===== src/rtl/ddr3_cmd_pkg.sv =====
// Shared state encoding, DDR3 command encodings ({CS,RAS,CAS,WE}) and delay
// helpers for the DDR3 power-up initialisation sequencer.
package ddr3_cmd_pkg;

  localparam int CNT_W = 24;

  typedef enum logic [3:0] {
    IDLE,
    RST_HOLD,
    CKE_WAIT,
    XPR_WAIT,
    MRS2,
    MRS3,
    MRS1,
    MRS0,
    MOD_WAIT,
    ZQCL,
    ZQ_WAIT,
    DONE
  } initState_e;

  localparam logic [3:0]  CMD_DESEL = 4'b1111;
  localparam logic [3:0]  CMD_NOP   = 4'b0111;
  localparam logic [3:0]  CMD_MRS   = 4'b0000;
  localparam logic [3:0]  CMD_ZQCL  = 4'b0110;
  localparam logic [14:0] ZQCL_ADDR = 15'h0400;

  // A state lasting cyc cycles loads cyc-1; a zero length is stretched to one cycle.
  function automatic logic [CNT_W-1:0] cycLoad(input int unsigned cyc);
    int unsigned v;
    v = (cyc <= 1) ? 0 : cyc - 1;
    return v[CNT_W-1:0];
  endfunction

endpackage


===== src/rtl/init_delay_counter.sv =====
// Single down counter shared by every timed wait of the DDR3 init sequencer.
// expire is high whenever the count has run down to zero.
module init_delay_counter
  import ddr3_cmd_pkg::*;
(
  input  logic             sysclk,
  input  logic             rst_n,
  input  logic             load,
  input  logic [CNT_W-1:0] value,
  output logic             expire
);

  localparam logic [CNT_W-1:0] CntOne = {{(CNT_W-1){1'b0}}, 1'b1};

  logic [CNT_W-1:0] count_q;

  always_ff @(posedge sysclk or negedge rst_n) begin
    if (!rst_n) begin
      count_q <= '0;
    end else if (load) begin
      count_q <= value;
    end else if (count_q != '0) begin
      count_q <= count_q - CntOne;
    end
  end

  assign expire = (count_q == '0);

endmodule


===== src/rtl/ddr3_init_sequencer.sv =====
// DDR3 power-up sequencer: reset hold, CKE enable, MR2/MR3/MR1/MR0 loads, then done.
// Define DDR3_INIT_ZQCL_EN to append a ZQCL calibration and tZQinit wait before done.
module ddr3_init_sequencer
  import ddr3_cmd_pkg::*;
#(
  parameter int unsigned T_RESET_CYC  = 40000,
  parameter int unsigned T_CKE_CYC    = 100000,
  parameter int unsigned T_XPR_CYC    = 32,
  parameter int unsigned T_MRD_CYC    = 4,
  parameter int unsigned T_MOD_CYC    = 12,
  parameter int unsigned T_ZQINIT_CYC = 512,
  parameter logic [14:0] MR0_VAL      = 15'h0520,
  parameter logic [14:0] MR1_VAL      = 15'h0004,
  parameter logic [14:0] MR2_VAL      = 15'h0000,
  parameter logic [14:0] MR3_VAL      = 15'h0000
) (
  input  logic        sysclk,
  input  logic        rst_n,
  input  logic        start,
  output logic        busy,
  output logic        init_done,
  output logic        RESET_DRAM,
  output logic        CKE,
  output logic        CS,
  output logic        RAS,
  output logic        CAS,
  output logic        WE,
  output logic [14:0] Addr_out,
  output logic [2:0]  BA_out
);

  localparam int unsigned T_MOD_EFF = (T_MOD_CYC == 0) ? 1 : T_MOD_CYC;
  localparam int unsigned T_ZQ_EFF  = (T_ZQINIT_CYC == 0) ? 1 : T_ZQINIT_CYC;

  // MR0 and ZQCL occupy one cycle each, so their follow-on waits cover the rest.
  localparam logic [CNT_W-1:0] LD_RESET = cycLoad(T_RESET_CYC);
  localparam logic [CNT_W-1:0] LD_CKE   = cycLoad(T_CKE_CYC);
  localparam logic [CNT_W-1:0] LD_XPR   = cycLoad(T_XPR_CYC);
  localparam logic [CNT_W-1:0] LD_MRD   = cycLoad(T_MRD_CYC);
  localparam logic [CNT_W-1:0] LD_MODW  = cycLoad(T_MOD_EFF - 1);
  localparam logic [CNT_W-1:0] LD_ZQW   = cycLoad(T_ZQ_EFF - 1);

`ifdef DDR3_INIT_ZQCL_EN
  localparam initState_e AFTER_MOD = ZQCL;
`else
  localparam initState_e AFTER_MOD = DONE;
`endif

  initState_e       state_q;
  initState_e       state_d;
  logic             cntLoad;
  logic [CNT_W-1:0] cntValue;
  logic             cntExpire;

  init_delay_counter u_delay (
    .sysclk (sysclk),
    .rst_n  (rst_n),
    .load   (cntLoad),
    .value  (cntValue),
    .expire (cntExpire)
  );

  always_comb begin
    state_d = state_q;
    case (state_q)
      IDLE:     if (start)     state_d = RST_HOLD;
      RST_HOLD: if (cntExpire) state_d = CKE_WAIT;
      CKE_WAIT: if (cntExpire) state_d = XPR_WAIT;
      XPR_WAIT: if (cntExpire) state_d = MRS2;
      MRS2:     if (cntExpire) state_d = MRS3;
      MRS3:     if (cntExpire) state_d = MRS1;
      MRS1:     if (cntExpire) state_d = MRS0;
      MRS0:     if (cntExpire) state_d = (T_MOD_EFF > 1) ? MOD_WAIT : AFTER_MOD;
      MOD_WAIT: if (cntExpire) state_d = AFTER_MOD;
      ZQCL:     if (cntExpire) state_d = (T_ZQ_EFF > 1) ? ZQ_WAIT : DONE;
      ZQ_WAIT:  if (cntExpire) state_d = DONE;
      DONE:     state_d = DONE;
      default:  state_d = IDLE;
    endcase
  end

  // The counter is reloaded on every state change with the new state's length.
  always_comb begin
    cntLoad  = (state_d != state_q);
    cntValue = '0;
    case (state_d)
      RST_HOLD:         cntValue = LD_RESET;
      CKE_WAIT:         cntValue = LD_CKE;
      XPR_WAIT:         cntValue = LD_XPR;
      MRS2, MRS3, MRS1: cntValue = LD_MRD;
      MOD_WAIT:         cntValue = LD_MODW;
      ZQ_WAIT:          cntValue = LD_ZQW;
      default:          cntValue = '0;
    endcase
  end

  always_ff @(posedge sysclk or negedge rst_n) begin
    if (!rst_n) begin
      state_q           <= IDLE;
      RESET_DRAM        <= 1'b0;
      CKE               <= 1'b0;
      {CS, RAS, CAS, WE} <= CMD_DESEL;
      Addr_out          <= '0;
      BA_out            <= '0;
      busy              <= 1'b0;
      init_done         <= 1'b0;
    end else begin
      state_q    <= state_d;
      RESET_DRAM <= !(state_d inside {IDLE, RST_HOLD});
      CKE        <= !(state_d inside {IDLE, RST_HOLD, CKE_WAIT});
      busy       <= !(state_d inside {IDLE, DONE});
      init_done  <= (state_d == DONE);
      {CS, RAS, CAS, WE} <= CMD_NOP;
      Addr_out   <= '0;
      BA_out     <= '0;
      // Commands go out only on the entry cycle of their state.
      if (state_d inside {IDLE, RST_HOLD, CKE_WAIT}) begin
        {CS, RAS, CAS, WE} <= CMD_DESEL;
      end else if (cntLoad) begin
        case (state_d)
          MRS2: begin
            {CS, RAS, CAS, WE} <= CMD_MRS;
            Addr_out <= MR2_VAL;
            BA_out   <= 3'd2;
          end
          MRS3: begin
            {CS, RAS, CAS, WE} <= CMD_MRS;
            Addr_out <= MR3_VAL;
            BA_out   <= 3'd3;
          end
          MRS1: begin
            {CS, RAS, CAS, WE} <= CMD_MRS;
            Addr_out <= MR1_VAL;
            BA_out   <= 3'd1;
          end
          MRS0: begin
            {CS, RAS, CAS, WE} <= CMD_MRS;
            Addr_out <= MR0_VAL;
            BA_out   <= 3'd0;
          end
          ZQCL: begin
            {CS, RAS, CAS, WE} <= CMD_ZQCL;
            Addr_out <= ZQCL_ADDR;
          end
          default: ;
        endcase
      end
    end
  end

endmodule


===== config.mk =====
export PLATFORM = ihp-sg13g2
export DESIGN_NAME = ddr3_init_sequencer
export DESIGN_NICKNAME = d
export VERILOG_FILES = /design/src/rtl/ddr3_cmd_pkg.sv /design/src/rtl/init_delay_counter.sv /design/src/rtl/ddr3_init_sequencer.sv
export SDC_FILE = /design/constraint.sdc
export NUM_CORES = 1
export LEC_CHECK = 0
export ABC_AREA = 1
export BUFFER_PORTS_ARGS = -buffer_cell sg13g2_buf_1
export CORE_ASPECT_RATIO = 1.1
export CORE_MARGIN = 20
export CORE_UTILIZATION = 40
export DETAILED_ROUTE_END_ITERATION = 8
export PLACE_DENSITY = 0.64
export SYNTH_ARGS = -nofsm -noshare
export SYNTH_HDL_FRONTEND = slang
export SYNTH_HIERARCHICAL = 1
export SYNTH_SLANG_ARGS = --single-unit

===== constraint.sdc =====
create_clock -name sysclk -period 3.3 [get_ports sysclk]
set_clock_uncertainty 0.1 [all_clocks]
set_input_delay 0.66 -clock sysclk [delete_from_list [all_inputs] [get_ports sysclk]]
set_output_delay 0.66 -clock sysclk [all_outputs]
set_load 0.05 [all_outputs]

# == Word-level counts from Yosys, hierarchy flattened ==
# Memories as Yosys holds them, arrays and structs flattened.
# Index checks and enable logic that the tools add are counted.
# Widths: inputs -> output; s select.
# totals
reg_bits,53
latchBits,0
mem_bits_rw,0
romBits,240
n_memories,1
# classes
n_addsub,1
mul,0
div_mod_pow,0
n_lt_le_gt_ge,0
eq_ne,20
shift,0
n_mux,26
bitwise,0
reduce_logical,14
# memory_table
memory,words,width,read_ports,rd_ports_with_merged_regs,wr,line,rtl
(no name shown),16,15,1,0,0,ddr3_init_sequencer.sv:86,case (state_d)
# op_table
operator,count
$mux 24,2
$pmux 4 s11,1
$mux 4,10
$pmux 11 s3,1
$eq 4x3->1 const B,8
$eq 4x4->1 const B,6
$logic_not 24->1,1
$reduce_bool 24->1,1
$sub 24x1->24 const B,1
$mux 11,2
$eq 4x2->1 const B,3
$eq 4x1->1 const B,2
$logic_not 4->1,2
$mux 1,7
$pmux 2 s3,1
$reduce_bool 2->1,3
$reduce_or 5->1,1
$mux 2,2
$ne 4x4->1,1
$reduce_or 4->1,1
$logic_not 1->1,3
$reduce_bool 3->1,1
$reduce_or 2->1,1

# == Logic depth before layout (Yosys ltp) ==
# logic_depth
word_depth,8
depth_mapped,26
ltp_nobuf,23

# == Hierarchy ==
# Netlist, hierarchy kept.
# modules_own_cells
module,instances,cells_per_inst,area_per_inst_um2,seq_area_each_um2
init_delay_counter,1,171,2425.9,1175.7
ddr3_init_sequencer,1,132,1730.9,685.8

# == Worst setup path after synthesis ==
# Ideal clock, no wire load.
# synth_timing
kind,reg2reg
from,reg u_delay.count_q[0]
to,reg u_delay.count_q[22]
setup_ns,0.129
arrival_ns,2.798
slack_ns,0.273
path_stages_with_launch,25
n_path_buf,3
synth_period_minus_slack_ns,3.027
path_cell_list,dfrbpq_1 nor2_2 nand4_1 nor3_2 nand4_1 nor3_2 nand4_1 nor3_2 nand4_1 nor2_2 buf_8 buf_8 inv_2 nand2_2 nand2_2 nand2_2 nor2b_2 nand2_2 nand2_1 nand2_1 nor2b_2 inv_1 buf_2 nor3_1 nor3_1
# synth_between
elab_chain_cells,5
word_cells_on_any_way,17
classes_between,1 x add/sub; 1 x eq/ne; 12 x mux; 3 x reduce/logical
# synth_rtl
element,line,rtl
start: declaration,init_delay_counter.sv:15,logic [CNT_W-1:0] count_q;
start signal: assignment,init_delay_counter.sv:21,count_q <= value;
start signal: assignment,init_delay_counter.sv:23,count_q <= count_q - CntOne;
$logic_not 24->1 *,init_delay_counter.sv:27,assign expire = (count_q == '0);
net cntExpire,ddr3_init_sequencer.sv:53,logic cntExpire;
$mux 4 (tied with other cells),ddr3_init_sequencer.sv:67,RST_HOLD: if (cntExpire) state_d = CKE_WAIT;
$pmux 4 s11 *,ddr3_init_sequencer.sv:65,case (state_q)
net state_d[0],ddr3_init_sequencer.sv:50,initState_e state_d;
$ne 4x4->1 *,ddr3_init_sequencer.sv:84,cntLoad = (state_d != state_q);
net cntLoad,ddr3_init_sequencer.sv:51,logic cntLoad;
$mux 24 / $reduce_bool 2->1 (equally long branches),--,
# The timed path passes the listed nets; every way through them passes the cells marked *. The select of a mux whose other input is x is not followed.
# A chain may end at the register's enable or synchronous reset.

# == Worst setup path after layout ==
# layout_timing
from,reg u_delay.count_q[0]
to,reg u_delay.count_q[11]
# Same word-level chain as after synthesis.

==> results.cfg <==
[run]
drv_cap = 0

[sta]
worst_pin_slew_ps = 299
fmax_mhz = 324
finalWorstSetupSlack_ps = 214
finalSetupViolCount = 0
drv_fanout = 0
drv_slew = 0
finalCriticalPeriod_ps = 3090
hold_viol = 0
rsz0062_at_grt = true
period_share = 0.935
max_slew_margin = 0.881

[clocking]
cts-root-buf = buf_4
cts_tree = built
cts-htree-levels = 3
clockBufferDepth = 2
cts-buffers-inserted = 9
cts.sinks = 38
ctsHoldBuffers = 0
insertion_delay_ps = 230
clkSlewWorstSetupHoldPaths_ps = 40

[logic_synthesis]
synthTopCellsByArea = dfrbpq_1 (45%), nand2_1 (12%), o21ai_1 (4.8%)
syn_area_um2 = 4160
synth-seq-cells = 38
synth_top_area_cell = dfrbpq_1
ys_types = 28
syn_avg_cell_area_um2 = 13.7
synthCells = 303
yosysWarnings = 4
seq_area_frac_synth = 0.448
synth_top_area_frac = 0.448

[placed_design]
globalplace.congestion = 0.508
preCtsSetupSlack_ps = 134
numPortBuffers = 16
dpl_cell_area_um2 = 4310
dp_hpwl_um = 5410

[power]
pwr-share-clk = 0.108
p_switching_uw = 660
p_int_uw = 1260
power.leakage_uw = 0.347
p_seq_frac = 0.490
p_per_area_nw_per_um2 = 429
ir_drop_mv = 4.20
switching_share = 0.343
pwr-share-comb = 0.402

[die]
dieHeight_um = 147
core_um2 = 9900
design.portCount = 29
die_w_um = 137
die-area_um2 = 20200
fp-row-count = 27
start_util = 0.420
tap_cells = 0

[final_layout]
multi_input_comb_area_um2 = 1840
antenna_cells = 0
layout.nets = 350
stdcell_area_um2 = 4480
fill_cells = 646
regArea_um2 = 1860
drive_gt1_frac = 0.124
syn_to_final_growth_pct = 7.86

[global_routing]
gr-usage-all-layers = 0.0494
grt_pass1_vias = 1903
grt_overflow = 0
grt_pass1_wl_um = 11200
antenna_found_initial = 0
grt_max_degree = 9

[worst_hold_path]
hold_path_class = reg -> reg

[routing]
remaining_drc_errors = 0
drt_pass1_iterations = 4
via_per_inst = 5.38
vias = 1867
drtAntennaViolNets = 0
wl_um = 6890
routedWlPerCell_um = 19.9
drt_iter0_markers = 85

[critical_path]
cp-end-kind = flop
crit_arrival_ps = 3080
critical_path_class = reg -> reg
critPathLaunchType = flop
required_ps = 3290
crit_fanout = 8

[outcome]
status = finished clean
==> cells in the mapped netlist <==
master	count
nand2b_2	2
nand2_1	70
nor2b_1	11
inv_1	29
nand2_2	11
nor3_2	4
buf_8	2
dfrbpq_1	38
buf_2	1
nor4_1	2
buf_1	19
nor2_2	4
inv_4	2
nor2b_2	3
inv_2	4
xor2_1	1
a21o_1	4
xnor2_1	6
o21ai_1	22
and2_1	2
nand2b_1	3
a21oi_1	9
nor3_1	6
nor2_1	25
nand4_1	5
buf_16	1
tielo	1
nand3_1	16
==> power groups by stage <==
stage,clock [µW],combinational [µW],sequential [µW]
finish,207,773,943
global route,234,875,955
CTS,216,767,943
detailed placement,0,766,950
global placement,0,759,948
floorplan,0,595,965
==> critical path, cell delays in order, from the launching register on <==
cell	delay (ps)
dfrbpq_1	200
nor2_2	120
nand4_1	140
buf_4	110
nor3_2	120
nand4_1	170
nor3_2	110
nand4_1	140
buf_2	110
nor3_2	80
nand4_1	190
nor2_2	170
inv_2	90
nand2_2	40
nand2_2	50
nand2_2	60
nor2b_2	150
nand2_2	70
nand2_1	40
nand2_1	60
nor2b_2	90
inv_1	100
inv_1	130
buf_4	160
o21ai_1	60
o21ai_1	100
==> placed cells by master (no fill, tap or decap), types with 9 or more instances in the layout <==
cell type / instances
nand2_1: 70
a21oi_1: 9
dfrbpq_1: 38
buf_4: 11
o21ai_1: 22
nand3_1: 16
buf_1: 32
nand2_2: 11
nor2_1: 25
inv_1: 31
tielo: 21
nor2b_1: 11
==> per-layer routing <==
metal	wire length, µm	GRT usage	vias to the layer above
Metal2	3910	0.130	816
Metal4	73	0	0
Metal3	2910	0.0746	16
Metal5	0	0	-
Metal1	-	-	1035
==> state kept, by name (all words and copies together), names as in the netlist <==
register	flops
busy	1
RESET_DRAM	1
WE	1
CS	1
init_done	1
BA_out	2
state_q	4
CKE	1
u_delay/count_q	24
Addr_out	2
==> worst paths after layout <==
path	slack [ps]	startpoint	end	cells after the start
max	210	u_delay/count_q[0]$_DFFE_PN0P_	u_delay/count_q[11]$_DFFE_PN0P_	25
min	230	u_delay/count_q[23]$_DFFE_PN0P_	u_delay/count_q[23]$_DFFE_PN0P_	2
max reg2reg	210	u_delay/count_q[0]$_DFFE_PN0P_	u_delay/count_q[11]$_DFFE_PN0P_	25
min reg2reg	230	u_delay/count_q[23]$_DFFE_PN0P_	u_delay/count_q[23]$_DFFE_PN0P_	2
max in group asynchronous	1830	rst_n	u_delay/count_q[19]$_DFFE_PN0P_	3
min in group asynchronous	680	rst_n	u_delay/count_q[5]$_DFFE_PN0P_	1
==> through the flow <==
step / utilization / TNS [ps] / hold WS [ps] / cells / power (µW)
after floorplan: - / 0 / 198 / 323 / 1560
after global placement: 0.436 / 0 / 212 / 334 / 1710
after detailed placement: 0.436 / 0 / 215 / 334 / 1720
after CTS: 0.450 / 0 / 227 / 345 / 1930
after global routing: 0.453 / -154 / 245 / 347 / 2060
final: 0.453 / 0 / 228 / 347 / 1920
==> layout make-up <==
cell class | count | area share
clock buffer | 9 | 0.0291
clock inverter | 2 | 0.00243
sequential | 38 | 0.415
timing repair buffer | 36 | 0.0623
multi-input combinational | 206 | 0.410
tie | 21 | 0.0340
inverter | 35 | 0.0465
==> cell families after synthesis <==
kind of cell,synth area share
AO/OA/AOI/OAI,0.0799
XOR/XNOR,0.0244
buffers and inverters,0.108
flip-flops,0.448
other,0.00175
AND/OR/NAND/NOR,0.338
==> timing repair <==
action                                  CTS  global route
endpoints found under the setup margin    0            19
setup buffers                             0             2
gates resized for setup                   0             2
(Power assumes the default switching activity.)
